**src/rtl/ddr_rw_arbiter.sv**
```systemverilog
// Round-robin arbiter sharing one DDR4 MIG app interface between a read job and a write job.
// Each granted job issues single-beat commands at consecutive ADDR_STEP-spaced addresses.
module ddr_rw_arbiter #(
  parameter int ADDR_W    = 28,
  parameter int DATA_W    = 576,
  parameter int LEN_W     = 6,
  parameter int ADDR_STEP = 8
) (
  input  logic              c0_ddr4_ui_clk,
  input  logic              c0_ddr4_ui_clk_sync_rst,
  input  logic              c0_init_calib_complete,
  input  logic              rd_req,
  input  logic [ADDR_W-1:0] rd_base,
  input  logic [LEN_W-1:0]  rd_len,
  output logic              rd_grant,
  output logic              rd_done,
  input  logic              wr_req,
  input  logic [ADDR_W-1:0] wr_base,
  input  logic [LEN_W-1:0]  wr_len,
  input  logic [DATA_W-1:0] wr_data,
  output logic              wr_data_pop,
  output logic              wr_grant,
  output logic              wr_done,
  output logic [ADDR_W-1:0] c0_ddr4_app_addr,
  output logic [2:0]        c0_ddr4_app_cmd,
  output logic              c0_ddr4_app_en,
  input  logic              c0_ddr4_app_rdy,
  output logic [DATA_W-1:0] c0_ddr4_app_wdf_data,
  output logic              c0_ddr4_app_wdf_wren,
  output logic              c0_ddr4_app_wdf_end,
  input  logic              c0_ddr4_app_wdf_rdy,
  output logic              busy
);

  typedef enum logic [1:0] {S_IDLE, S_RD, S_WR, S_DONE} state_t;

  state_t            r_state;
  state_t            w_next;
  logic [ADDR_W-1:0] r_cur_addr;
  logic [ADDR_W-1:0] r_addr_hold;
  logic [LEN_W-1:0]  r_remaining;
  logic              r_rd_grant;
  logic              r_wr_grant;
  logic              r_last_grant_wr;
  logic              w_pick_rd;
  logic              w_pick_wr;
  logic              w_wr_go;
  logic              w_accept;
  logic              w_last;

  // NOTE: every signal written in always_comb gets a default first so no latch is inferred.
  always_comb begin
    w_pick_rd = 1'b0;
    w_pick_wr = 1'b0;
    if (r_state == S_IDLE && c0_init_calib_complete) begin
      if (rd_req && wr_req) begin
        w_pick_rd = r_last_grant_wr;
        w_pick_wr = !r_last_grant_wr;
      end else begin
        w_pick_rd = rd_req;
        w_pick_wr = wr_req;
      end
    end
  end

  // Write command and data beat always go together, so one qualifier covers both channels.
  assign w_wr_go  = c0_init_calib_complete & c0_ddr4_app_rdy & c0_ddr4_app_wdf_rdy;
  assign w_accept = ((r_state == S_RD) & c0_init_calib_complete & c0_ddr4_app_rdy) |
                    ((r_state == S_WR) & w_wr_go);
  assign w_last   = w_accept && (r_remaining == LEN_W'(1));

  // NOTE: sequential state uses non-blocking assignments so all registers update together.
  always_ff @(posedge c0_ddr4_ui_clk) begin
    if (c0_ddr4_ui_clk_sync_rst) r_state <= S_IDLE;
    else                         r_state <= w_next;
  end

  always_comb begin
    w_next = r_state;
    unique case (r_state)
      S_IDLE: begin
        if (w_pick_rd)      w_next = (rd_len == '0) ? S_DONE : S_RD;
        else if (w_pick_wr) w_next = (wr_len == '0) ? S_DONE : S_WR;
      end
      S_RD, S_WR: if (w_last) w_next = S_DONE;
      S_DONE:     w_next = S_IDLE;
      default:    w_next = S_IDLE;
    endcase
  end

  always_ff @(posedge c0_ddr4_ui_clk) begin
    if (c0_ddr4_ui_clk_sync_rst) begin
      r_cur_addr      <= '0;
      r_addr_hold     <= '0;
      r_remaining     <= '0;
      r_rd_grant      <= 1'b0;
      r_wr_grant      <= 1'b0;
      r_last_grant_wr <= 1'b1;
    end else begin
      r_addr_hold <= c0_ddr4_app_addr;
      if (w_pick_rd) begin
        r_cur_addr  <= rd_base;
        r_remaining <= rd_len;
        r_rd_grant  <= 1'b1;
      end else if (w_pick_wr) begin
        r_cur_addr  <= wr_base;
        r_remaining <= wr_len;
        r_wr_grant  <= 1'b1;
      end else if (w_accept) begin
        r_cur_addr  <= r_cur_addr + ADDR_W'(ADDR_STEP);
        r_remaining <= r_remaining - LEN_W'(1);
      end
      if (r_state == S_DONE) begin
        r_rd_grant      <= 1'b0;
        r_wr_grant      <= 1'b0;
        r_last_grant_wr <= r_wr_grant;
      end
    end
  end

  // Outside RD/WR the address output replays its previous value.
  always_comb begin
    c0_ddr4_app_addr     = r_addr_hold;
    c0_ddr4_app_cmd      = 3'd0;
    c0_ddr4_app_en       = 1'b0;
    c0_ddr4_app_wdf_data = '0;
    c0_ddr4_app_wdf_wren = 1'b0;
    c0_ddr4_app_wdf_end  = 1'b0;
    wr_data_pop          = 1'b0;
    unique case (r_state)
      S_RD: begin
        c0_ddr4_app_addr = r_cur_addr;
        c0_ddr4_app_cmd  = 3'd1;
        c0_ddr4_app_en   = c0_init_calib_complete;
      end
      S_WR: begin
        c0_ddr4_app_addr     = r_cur_addr;
        c0_ddr4_app_en       = w_wr_go;
        c0_ddr4_app_wdf_data = wr_data;
        c0_ddr4_app_wdf_wren = w_wr_go;
        c0_ddr4_app_wdf_end  = w_wr_go;
        wr_data_pop          = w_wr_go;
      end
      default: ;
    endcase
  end

  assign rd_grant = r_rd_grant;
  assign wr_grant = r_wr_grant;
  assign rd_done  = (r_state == S_DONE) & r_rd_grant;
  assign wr_done  = (r_state == S_DONE) & r_wr_grant;
  assign busy     = (r_state != S_IDLE);

endmodule

```
**config.mk**
```make
export PLATFORM = asap7
export DESIGN_NAME = ddr_rw_arbiter
export DESIGN_NICKNAME = d
export VERILOG_FILES = /design/src/rtl/ddr_rw_arbiter.sv
export SDC_FILE = /design/constraint.sdc
export NUM_CORES = 1
export LEC_CHECK = 0
export ABC_AREA = 1
export BUFFER_PORTS_ARGS = -buffer_cell BUFx4_ASAP7_75t_R
export CORE_AREA = 2.5 2.5 41.1 41.3
export CORNER = BC
export DETAILED_ROUTE_END_ITERATION = 8
export DIE_AREA = 0 0 43.6 43.8
export GPL_TIMING_DRIVEN = 0
export PLACE_DENSITY = 0.3
export SLEW_MARGIN = 20
export SYNTH_ARGS = -nofsm -noshare
export SYNTH_HDL_FRONTEND = slang
export SYNTH_SLANG_ARGS = --single-unit
```
**constraint.sdc**
```tcl
# times in ps, capacitances in fF
create_clock -name c0_ddr4_ui_clk -period 450 [get_ports c0_ddr4_ui_clk]
set_input_delay 90 -clock c0_ddr4_ui_clk [delete_from_list [all_inputs] [get_ports c0_ddr4_ui_clk]]
set_output_delay 90 -clock c0_ddr4_ui_clk [all_outputs]
set_load 10 [all_outputs]
```
* Word-level counts from Yosys, hierarchy flattened
Index checks and enable logic that the tools add are counted.
Word-level totals: logic and storage cells 58, bits of input ports 651, register bits 67, output and inout bits 616
Cells by class: bitwise gates (word level) 9, equal/unequal tests 6, multiplexer cells 21, reductions and logical operators 13, add/subtract/negate cells 2
Operators by type and width (number):
- $mux 576 | 1
- $mux 28 | 4
- $add 28x4->28 const B | 1
- $mux 6 | 3
- $logic_not 6->1 | 2
- $mux 2 | 4
- $and 1x1->1 | 7
- $mux 1 | 7
- $eq 6x1->1 const B | 1
- $pmux 2 s3 | 1
- $sub 6x1->6 const B | 1
- $eq 2x2->1 const B | 2
- $reduce_and 2->1 | 2
- $reduce_or 2->1 | 2
- $logic_and 1x1->1 | 3
- $ne 3x3->1 const B | 1
- $reduce_bool 3->1 | 1
- $eq 2x1->1 const B | 1
- $logic_not 2->1 | 1
- $ne 2x1->1 const B | 1
- $pmux 1 s2 | 1
- $reduce_bool 2->1 | 1
- $logic_not 1->1 | 1
- $not 1->1 | 1
- $or 1x1->1 | 1

* Depth between registers and ports, before layout
Gate-level depths: netlist of the first run.
word-level depth 7, gate-level depth with buffers 9, mapped depth without buffers 9

* Least setup slack after synthesis of the first run
Ideal clock, no wire load.
kind reg-to-output, from register r_state[1], to output c0_ddr4_app_addr[10], data arrival time 191.7 ps, cell stages (with the launch flop) 7, path slack 168.3 ps, cells stage by stage DFFHQNx1 -> INVx2 -> NOR2x2 -> NOR2x2 -> BUFx3 -> BUFx6f -> AOI21x1
On the way: cells in the longest elaborated chain, start to end 3, elaborated cells on any way between the ends 4, those cells by class eq/ne: 2; mux: 1; reduce/logical: 1
RTL lines:
- start: declaration | line 37 | state_t r_state;
- start signal: assignment | line 75 | else r_state <= w_next;
- $eq 2x1->1 / $eq 2x2->1 (equally long branches) | line 130 | unique case (r_state)
- $reduce_or 2->1 (no line) *
- $mux 28 * | line 130
- end: declaration | line 24 | output logic [ADDR_W-1:0] c0_ddr4_app_addr,
Every way passes the cells marked *; elsewhere a longest branch is shown, timed or not.

* Worst setup path in the final report of the first run
from register r_state[1], to output c0_ddr4_app_wdf_data[541]
On the way: cells in the longest elaborated chain, start to end 2
RTL lines:
- $eq 2x2->1 | line 130
- $mux 576 | line 130
- end: declaration | line 28 | output logic [DATA_W-1:0] c0_ddr4_app_wdf_data,
Every way passes these cells.

==> run_results.csv, run 1 <==
group,metric,value,unit
detailed_routing,post-route-drc-count,0,
power_and_ir_drop,finalPower,5.25,mW
critical_path,cp-end-kind,"output pin",
clock_tree,h-tree-depth,3,
sta,finClkSkew,2.67,ps
sta,finalHoldViolCount,0,
place,port_buffers,1263,
clock_tree,postCtsSetupBuffers,0,
place,placed_area,267,µm²
sta,slew_viol_final,0,
synthesis,syn_inst,1282,
critical_path,worst-endpoint-required,360,ps
cells_and_area,syn2layout_area_growth,111,%
clock_tree,clock-sinks,67,
detailed_routing,wl,21700,µm
power_and_ir_drop,vdd_drop_max,3190,µV
sta,worstMarginPinSlew,60.5,ps
die,num_io_pins,1267,
detailed_routing,m3WireLength,6560,µm
die,core_area,1480,µm²
clock_tree,clk_pin_slew,13,ps
detailed_routing,wire_per_inst,7.44,µm
grt,grt_pass1_vias,18400,
cells_and_area,diodes,0,
clock_tree,hold_buffers,0,
detailed_routing,vias,21700,
die,start_util,8.65,%
synthesis,yosysWarnings,1,
sta,period_share,82.8,%
cells_and_area,multi_input_area,92.9,µm²
cells_and_area,finalNonFillerCells,2918,
cells_and_area,finish.instance_area,270,µm²
detailed_routing,drt_pre_antenna_iters,4,
synthesis,ys_ff_latch,67,
clock_tree,root_buffer,"BUFx8",
grt,grt_first_pass_wirelength,25300,µm
clock_tree,cts-resized-gates,0,
detailed_routing,wl_m2,7760,µm
place,gp_congestion,0.709,
die,dieArea,1910,µm²
detailed_routing,drt_iter0_drc,397,
synthesis,synth.cell_area,128,µm²
sta,setup_tns,0,ps
cells_and_area,final_cell_mix,"1263 x BUFx4, 589 x AND3x1, 145 x BUFx2",
sta,setup_viol,0,
sta,period_minus_slack,373,ps
synthesis,yosysSeqAreaShare,15.3,%
die,rows,142,
die,die_w,43.6,µm
synthesis,yosysUniqueCellTypes,34,
critical_path,critical_path.max_fanout,10,
clock_tree,clk_path_buf_depth,2,
grt,track_usage,12.9,%
sta,rsz0062_at_grt,"false",
cells_and_area,final_nets,3208,
critical_path,startpoint_type,"register",
critical_path,critPathKind,"register to output pin",
critical_path,r2r_cells,8,
sta,slew_headroom,81.1,%
detailed_routing,final_antenna_net_count,0,
cells_and_area,drive_gt1_share,61.3,%
grt,grt_max_degree,13,
clock_tree,clk_latency,42,ps
sta,max_freq,2680,MHz
power_and_ir_drop,power_density,19400,nW/µm²
synthesis,syn_area_per_cell,0.0998,µm²
run_status,status,"finished, final reports clean",
cells_and_area,final_common_cell,"BUFx4",
grt,grt_overflow,0,
die,dieHeight,43.8,µm
place,hpwl,20500,µm
detailed_routing,wl_m4,4320,µm
power_and_ir_drop,p_leak,198,nW
hold_path,min_path_type,"register to register",
place,place_inst,2902,
clock_tree,cts_buffers,9,
critical_path,cp.arrival,283,ps
cells_and_area,regArea,19.5,µm²
run,cap_violations,0,
cells_and_area,nFillCells,6711,
hold_path,holdPathStages,2,
detailed_routing,viasPerCell,7.45,
clock_tree,tritoncts,"done",
==> sequential cells by signal, indices dropped and copies added, names as in the netlist <==
signal	flops
rd_grant	1
r_state	2
wr_grant	1
r_last_grant_wr	1
r_remaining	6
r_cur_addr	28
r_addr_hold	28
==> kinds of logic after synthesis <==
family / synth area share, %
XOR/XNOR: 1.63
other: 0.0342
flip-flops: 15.3
buffers and inverters: 12.1
AND/OR/NAND/NOR: 55.2
AO/OA/AOI/OAI: 15.8
==> layer usage <==
layer	track usage, %	part of all wire (%)	up-vias
M1	-	-	6990
M2	25.2	36	11600
M3	17.0	30	2329
M4	13.5	20	795
M5	10.5	14	10
M6	0	0.0046	8
M7	0	0.023	-
==> critical path: stages (launching register included) <==
cell and delay (ps):
DFFHQNx1 53, INVx2 24, BUFx2 35, BUFx2 33, BUFx2 30, AND3x1 27, BUFx4 28
==> through the flow <==
step,setup WS (ps),utilization (%),hold slack (ps)
floorplan,168,-,44.1
global placement,117,18.1,46.3
detailed placement,117,18.1,45.3
CTS,70.5,18.3,46.3
global route,61.5,18.3,48.6
finish,77.3,18.3,46.0
==> worst paths after layout <==
kind                                startpoint                        end  slack [ps]
worst max-delay path                r_state[1]  c0_ddr4_app_wdf_data[541]          77
worst min-delay path            r_remaining[5]             r_remaining[5]          46
worst max register to register      r_state[1]             r_cur_addr[11]         221
worst min register to register  r_remaining[5]             r_remaining[5]          46
==> power breakdown <==
| part | switching, mW | total, mW | internal, mW | leakage (nW) |
|---|---|---|---|---|
| combinational | 3.01 | 4.59 | 1.57 | 184 |
| sequential | 0.0567 | 0.395 | 0.338 | 10.9 |
| clock | 0.101 | 0.270 | 0.169 | 2.71 |
==> cell usage after synthesis <==
cell | number | area, µm²
AND3x1 | 589 | 51.5
XNOR2x2 | 1 | 0.160
BUFx4f | 2 | 0.233
AND2x4 | 1 | 0.146
OAI21x1 | 31 | 3.62
INVx2 | 3 | 0.175
AOI22x1 | 13 | 1.90
BUFx3 | 8 | 0.700
DFFHQNx1 | 67 | 19.5
OR3x1 | 1 | 0.0875
INVx3 | 3 | 0.219
OAI22x1 | 1 | 0.146
OA211x2 | 1 | 0.117
BUFx6f | 7 | 1.02
INVx1 | 52 | 2.27
NAND2x2 | 4 | 0.583
AND2x2 | 57 | 4.99
AND4x1 | 2 | 0.204
NOR2x2 | 7 | 1.02
NAND3x1 | 4 | 0.642
BUFx2 | 145 | 10.6
AO32x1 | 4 | 0.467
AO21x2 | 2 | 0.204
AO21x1 | 50 | 4.37
OR2x2 | 9 | 0.787
AO22x1 | 2 | 0.262
TIELOx1 | 1 | 0.0437
OR5x1 | 2 | 0.233
BUFx12f | 1 | 0.262
AOI21x1 | 54 | 6.30
NAND2x1 | 68 | 5.95
OA21x2 | 28 | 2.86
XOR2x2 | 12 | 1.92
NOR2x1 | 50 | 4.37
==> final cells by class <==
cell class,instances,share of cell area (%)
timing repair buffer,1263,47.7
multi-input combinational,993,34.4
sequential,67,7.23
buffer,163,4.73
tap,356,3.84
clock buffer,12,0.993
inverter,58,0.987
clock inverter,4,0.108
tie,2,0.0324
Power figures use the tool's default switching activity.
==> run 2: changes to the inputs <==
--- a/config.mk
+++ b/config.mk
@@ -5,12 +5,12 @@
 export SDC_FILE = /design/constraint.sdc
 export NUM_CORES = 1
 export LEC_CHECK = 0
-export ABC_AREA = 1
+export ABC_AREA = 0
 export BUFFER_PORTS_ARGS = -buffer_cell BUFx4_ASAP7_75t_R
-export CORE_AREA = 2.5 2.5 41.1 41.3
+export CORE_AREA = 2.5 2.5 40.7 40.9
 export CORNER = BC
 export DETAILED_ROUTE_END_ITERATION = 8
-export DIE_AREA = 0 0 43.6 43.8
+export DIE_AREA = 0 0 43.2 43.4
 export GPL_TIMING_DRIVEN = 0
 export PLACE_DENSITY = 0.3
 export SLEW_MARGIN = 20
==> constraint.sdc (replaced) <==
# times in ps, capacitances in fF
create_clock -name c0_ddr4_ui_clk -period 350 [get_ports c0_ddr4_ui_clk]
set_input_delay 70 -clock c0_ddr4_ui_clk [delete_from_list [all_inputs] [get_ports c0_ddr4_ui_clk]]
set_output_delay 70 -clock c0_ddr4_ui_clk [all_outputs]
set_load 10 [all_outputs]
==> run 2 against run 1 <==
Against the previous run:
- count of clock-buffer cells in the layout grew 1
- die area shrank 1.8%
- via count shrank 4.6%
- non-clock buffer count grew 7
- core utilization shrank 0.22 points
- combinational power shrank 49%
- clock skew is essentially flat
==> run_results.csv, run 2 <==
group,metric,value,unit
die,rows,141,
place,pre_cts_ws,27.2,ps
critical_path,cp.buffers_inverters,6,
sta,slew_headroom,75.4,%
clock_tree,clk_path_buf_depth,2,
grt,grt_pass1_vias,18100,
power_and_ir_drop,pwr-share-clk,12.0,%
critical_path,rrSetupSlack,88,ps
detailed_routing,viasPerCell,7.37,
clock_tree,cts_buffers,9,
detailed_routing,wl_m2,7300,µm
critical_path,critPathKind,"register to output pin",
run_status,status,"finished, final reports clean",
detailed_routing,post-route-drc-count,0,
clock_tree,clock-sinks,67,
detailed_routing,wl,21100,µm
synthesis,syn_area_per_cell,0.101,µm²
cells_and_area,syn2layout_area_growth,120,%
power_and_ir_drop,vdd_drop_max,3640,µV
synthesis,synthArstFlopShare,0,%
grt,track_usage,12.8,%
synthesis,synth_top_area_share,43.3,%
die,dieArea,1870,µm²
power_and_ir_drop,p_comb_share,75.4,%
synthesis,synth_common_cells,"591 x AND3x1, 164 x BUFx2, 67 x DFFHQNx1",
sta,period_share,97.8,%
grt,grt_first_pass_wirelength,24800,µm
detailed_routing,wl_m4,4190,µm
synthesis,synth_comb_area_leader,"simple AND/OR/NAND/NOR gates",
sta,period_minus_slack,342,ps
critical_path,crit_path_frequent_cell,"BUFx3",
power_and_ir_drop,p_seq_share,12.6,%
detailed_routing,drt_iter0_drc,522,
synthesis,synth_area_leaders,"AND3x1 43%, DFFHQNx1 16%, BUFx2 10%",
clock_tree,clk_latency,42,ps
synthesis,yosys.area_share.adder,0,%
hold_path,hold_start,"wr_grant",
place,port_buffers,1263,
die,die_w,43.2,µm
critical_path,r2r_cells,10,
critical_path,r2r_start,"r_state[0]",
run,cap_violations,0,
cells_and_area,regArea,19.5,µm²
sta,worstMarginPinSlew,78.6,ps
hold_path,hold_path_end,"r_last_grant_wr",
sta,finalHoldViolCount,0,
sta,rsz0062_at_grt,"true",
sta,fin_ws,7.70,ps
cells_and_area,final_cell_mix,"1263 x BUFx4, 591 x AND3x1, 154 x BUFx2",
grt,grt_max_degree,13,
place,hpwl,20000,µm
cells_and_area,diodes,0,
die,num_io_pins,1267,
detailed_routing,wire_per_inst,7.50,µm
cells_and_area,drive_gt1_share,64.9,%
critical_path,worst-endpoint-required,280,ps
power_and_ir_drop,p_leak,194,nW
power_and_ir_drop,finalPower,3.11,mW
sta,setup_tns,0,ps
synthesis,yosysUniqueCellTypes,37,
synthesis,synth.most_common_cell,"AND3x1",
critical_path,slowest_delay,34,ps
synthesis,yosysWarnings,1,
sta,whs,48.7,ps
clock_tree,tritoncts,"done",
power_and_ir_drop,power_density,11900,nW/µm²
synthesis,synth-xor-area-share,1.48,%
critical_path,cp.depth,7,
synthesis,ys.flop_type,"DFFHQNx1",
critical_path,rr_endpoint,"r_cur_addr[13]",
critical_path,cp.arrival,272,ps
detailed_routing,vias,20700,
synthesis,yosysSeqAreaShare,16.4,%
grt,grt_overflow,0,
synthesis,synth-simple-area-share,55.5,%
detailed_routing,final_antenna_net_count,0,
clock_tree,h-tree-depth,3,
critical_path,critPathTopFamily,"buffers and inverters",
hold_path,holdPathStages,2,
synthesis,synth.cell_area,119,µm²
hold_path,min_path_type,"register to register",
die,dieHeight,43.4,µm
power_and_ir_drop,switching_share,51.4,%
cells_and_area,final_nets,3107,
sta,max_freq,2920,MHz
cells_and_area,nFillCells,6543,
sta,setup_viol,0,
sta,finClkSkew,2.65,ps
synthesis,syn_inst,1181,
synthesis,synth-compound-area-share,15.1,%
place,gp_congestion,0.713,
cells_and_area,final_common_cell,"BUFx4",
critical_path,startpoint_type,"register",
detailed_routing,m3WireLength,6650,µm
cells_and_area,multi_input_area,86.1,µm²
power_and_ir_drop,p_switching,1.60,mW
die,core_area,1450,µm²
critical_path,slowest_stage,"DFFHQNx1",
synthesis,yosysTopAreaCell,"AND3x1",
synthesis,ys_ff_latch,67,
clock_tree,root_buffer,"BUFx8",
sta,slew_viol_final,0,
critical_path,cp-end-kind,"output pin",
die,start_util,8.23,%
clock_tree,clk_pin_slew,12,ps
cells_and_area,reg_top3,"r_addr_hold x28, r_cur_addr x28, r_remaining x6",
critical_path,critical_path.max_fanout,10,
detailed_routing,drt_pre_antenna_iters,5,
power_and_ir_drop,p_int,1.51,mW
critical_path,path_cells,"BUFx3, INVx1, BUFx3, BUFx3, BUFx2, AND3x1, BUFx4",
==> run 2: changes by cell type after synthesis, sizes merged, moves of 23 or more <==
cell,change
NAND2,-45
AO21,-25
OR3,+23
NOR2,-39
OA211,+28
INV,-32
==> run 2: layer usage <==
metal | global-route usage (%) | share of wire [%] | vias up
M7 | 0 | 0.0047 | -
M3 | 17.6 | 31 | 2190
M5 | 10.2 | 14 | 10
M1 | - | - | 6784
M2 | 24.0 | 35 | 11000
M6 | 0.175 | 0.26 | 10
M4 | 13.4 | 20 | 757
==> run 2: cells by family (layout without fill, tap and decap cells) <==
kind of cell              count (synthesis)  count (layout)
AOI/OAI and AO/OA                       154             154
xor gates and xnor gates                 11              11
buffers and inverters                   196            1475
DFF                                      67              67
other                                     1               2
and+or+nand+nor                         752             752
==> run 2: worst register-to-register path, delay by kind of cell (launching register included) <==
kind	cells	stage delay [ps]
AND/OR/NAND/NOR	2	41
buffers and inverters	6	127
flip-flops	1	36
AO/OA/AOI/OAI	2	51
==> run 2: area by class of cell <==
cell class	count	share of cell area (%)
repair buffers	1263	49.2
plain buffers	170	4.90
multi-input cells	917	32.8
inverters	26	0.439
clock inverters	3	0.0834
clock buffers	13	1.15
well taps	353	3.93
tie cells	2	0.0334
flip-flops and latches	67	7.45
==> run 2: how the worst max path moves through the flow <==
stage	start	end	slack (ps)
6_report	r_state[1]	c0_ddr4_app_wdf_data[69]	8
5_1_grt	r_state[1]	c0_ddr4_app_wdf_data[53]	-3
4_1_cts	r_state[0]	c0_ddr4_app_addr[22]	0.3
3_5_place_dp	r_state[1]	c0_ddr4_app_wdf_data[152]	27
2_1_floorplan	r_state[0]	c0_ddr4_app_addr[18]	68
3_3_place_gp	r_state[1]	c0_ddr4_app_wdf_data[145]	29
==> run 2: timing repair <==
item                                    CTS  global route
setup buffers                             0             0
endpoints found under the setup margin  123            78
resized for setup                         4             9
hold buffers                              0             0
==> run 2: metrics by stage <==
stage	cell area (µm²)	utilization [%]	cells
2_1_floorplan	119	-	1182
3_3_place_gp	259	17.8	2798
3_5_place_dp	259	17.8	2798
4_1_cts	262	18.0	2814
5_1_grt	262	18.1	2814
6_report	262	18.1	2814
==> run 2: power groups by stage <==
stage                     clock (mW)  combinational, mW  sequential (mW)
after global placement             0               2.36            0.400
after floorplan                    0               1.44            0.395
final                          0.373               2.35            0.390
after CTS                      0.378               2.36            0.391
after detailed placement           0               2.36            0.400
after global routing           0.387               2.42            0.393
==> run 3: changes to the inputs <==
--- a/config.mk
+++ b/config.mk
@@ -13,6 +13,7 @@
 export DIE_AREA = 0 0 43.2 43.4
 export GPL_TIMING_DRIVEN = 0
 export PLACE_DENSITY = 0.3
+export REMOVE_ABC_BUFFERS = 1
 export SLEW_MARGIN = 20
 export SYNTH_ARGS = -nofsm -noshare
 export SYNTH_HDL_FRONTEND = slang
==> run 3 against run 2 <==
Against the previous run:
- non-clock buffer count down 96
- core utilization grew 0.20 points
- fmax decreased by 0.63%
- sequential power up 2%
- clock power grew 8.3%
- critical path type unchanged
- largest cell class unchanged
==> run_results.csv, run 3 (same netlist as run 2, synthesis figures left out) <==
group,metric,value,unit
grt,grt_overflow,0,
critical_path,cp-end-kind,"output pin",
grt,grt_max_degree,97,
detailed_routing,final_antenna_net_count,0,
clock_tree,cts_buffers,9,
critical_path,critical_path.max_fanout,59,
cells_and_area,finalNonFillerCells,2722,
detailed_routing,wire_per_inst,7.18,µm
die,start_util,8.23,%
detailed_routing,post-route-drc-count,0,
cells_and_area,final_nets,3015,
hold_path,holdPathStages,2,
die,rows,141,
critical_path,startpoint_type,"register",
detailed_routing,m3WireLength,6600,µm
die,num_io_pins,1267,
detailed_routing,vias,19300,
run_status,status,"finished, final reports clean",
die,dieHeight,43.4,µm
critical_path,r2r_cells,10,
power_and_ir_drop,power_density,12000,nW/µm²
die,core_area,1450,µm²
place,port_buffers,1264,
grt,track_usage,11.8,%
sta,finalHoldViolCount,0,
sta,max_freq,2900,MHz
clock_tree,clk_path_buf_depth,2,
detailed_routing,wl,19500,µm
critical_path,worst-endpoint-required,280,ps
cells_and_area,final_cell_mix,"1232 x BUFx4, 590 x AND3x1, 65 x AND2x2, 65 x DFFHQNx1, 33 x AOI21x1",
power_and_ir_drop,vdd_drop_max,4340,µV
critical_path,cp.arrival,274,ps
clock_tree,clock-sinks,67,
sta,period_share,98.4,%
cells_and_area,drive_gt1_share,63.8,%
clock_tree,tritoncts,"done",
critical_path,critPathKind,"register to output pin",
hold_path,min_path_type,"register to register",
place,place_inst,2658,
cells_and_area,final_common_cell,"BUFx4",
sta,period_minus_slack,344,ps
detailed_routing,wl_m2,5300,µm
critical_path,path_cells,"BUFx16f, BUFx6f, BUFx16f, BUFx16f, AND3x1, BUFx4",
power_and_ir_drop,p_leak,206,nW
die,dieArea,1870,µm²
cells_and_area,nFillCells,6511,
clock_tree,clk_pin_slew,13,ps
detailed_routing,drt_iter0_drc,378,
sta,rsz0062_at_grt,"false",
sta,finClkSkew,2.31,ps
detailed_routing,viasPerCell,7.08,
detailed_routing,wl_m4,4590,µm
clock_tree,root_buffer,"BUFx8",
power_and_ir_drop,finalPower,3.17,mW
grt,grt_first_pass_wirelength,23100,µm
sta,slew_headroom,50.8,%
critical_path,slowest_delay,51,ps
place,hpwl,17500,µm
clock_tree,h-tree-depth,3,
sta,worstMarginPinSlew,157,ps
clock_tree,clk_latency,42,ps
critical_path,slowest_stage,"DFFHQNx3",
cells_and_area,diodes,0,
place,gp_congestion,0.684,
cells_and_area,syn2layout_area_growth,122,%
die,die_w,43.2,µm
run,cap_violations,0,
critical_path,crit_path_frequent_cell,"BUFx16f",
detailed_routing,drt_pre_antenna_iters,4,
grt,grt_pass1_vias,18300,
cells_and_area,reg_top3,"r_addr_hold x28, r_cur_addr x28, r_remaining x6",
sta,slew_viol_final,0,
sta,setup_viol,0,
==> run 3: repair_timing <==
action / 4_1_cts / 5_1_grt
pin swaps: 3 / 42
gates cloned: 11 / 12
gates resized for setup: 14 / 56
endpoints found under the setup margin: 532 / 304
hold buffers: 0 / 0
setup buffers: 11 / 17
==> run 3: worst max-delay path: cells and delay by family (launching register included) <==
family / cells / cell delay [ps]
buf+inv: 5 / 102
simple gates: 1 / 29
flops: 1 / 51
==> run 3: stage by stage <==
step	setup slack [ps]	TNS, ps	hold WS [ps]	utilization, %	area, µm²
floorplan	-1165	-660514	44.9	-	107
global placement	-1513	-903869	49.1	17.0	246
detailed placement	-89.5	-4612	48.0	17.5	254
CTS	-0.0631	-0.0631	48.3	18.0	261
global route	0.00205	0	48.8	18.3	265
finish	5.54	0	48.2	18.3	265
==> run 3: worst paths after layout <==
path	startpoint	slack, ps	endpoint
hold reg to reg	wr_grant	48	r_last_grant_wr
hold / removal	wr_grant	48	r_last_grant_wr
setup / recovery	r_state[0]	6	c0_ddr4_app_wdf_data[468]
setup reg to reg	r_state[0]	17	r_remaining[5]
==> run 3: report_power, final <==
part           switching (mW)  total, mW  internal, mW  leakage, nW
clock                   0.133      0.404         0.271         3.29
combinational            1.41       2.37         0.963          192
sequential             0.0373      0.397         0.360         11.0
total                    1.58       3.17          1.59          206
==> run 3: final cells by class <==
type                            instances  area, µm²  area share (%)
Multi-Input combinational cell        919       86.7            32.7
Timing Repair Buffer                 1337        143            54.1
Clock buffer                           15       3.38            1.28
Timing Repair inverter                  2      0.175          0.0660
Tie cell                                2     0.0875          0.0330
Tap cell                              353       10.3            3.88
Sequential cell                        67       19.6            7.39
Inverter                               26       1.33           0.501
Clock inverter                          1      0.117          0.0440
==> run 3: layer usage <==
layer / vias to the layer above / share of wire (%) / track usage [%]
M7: - / 0.29 / 0.287
M6: 10 / 0.087 / 0.0973
M5: 12 / 15 / 10.5
M4: 780 / 24 / 15.4
M3: 1973 / 34 / 17.2
M2: 9883 / 27 / 17.0
M1: 6602 / - / -
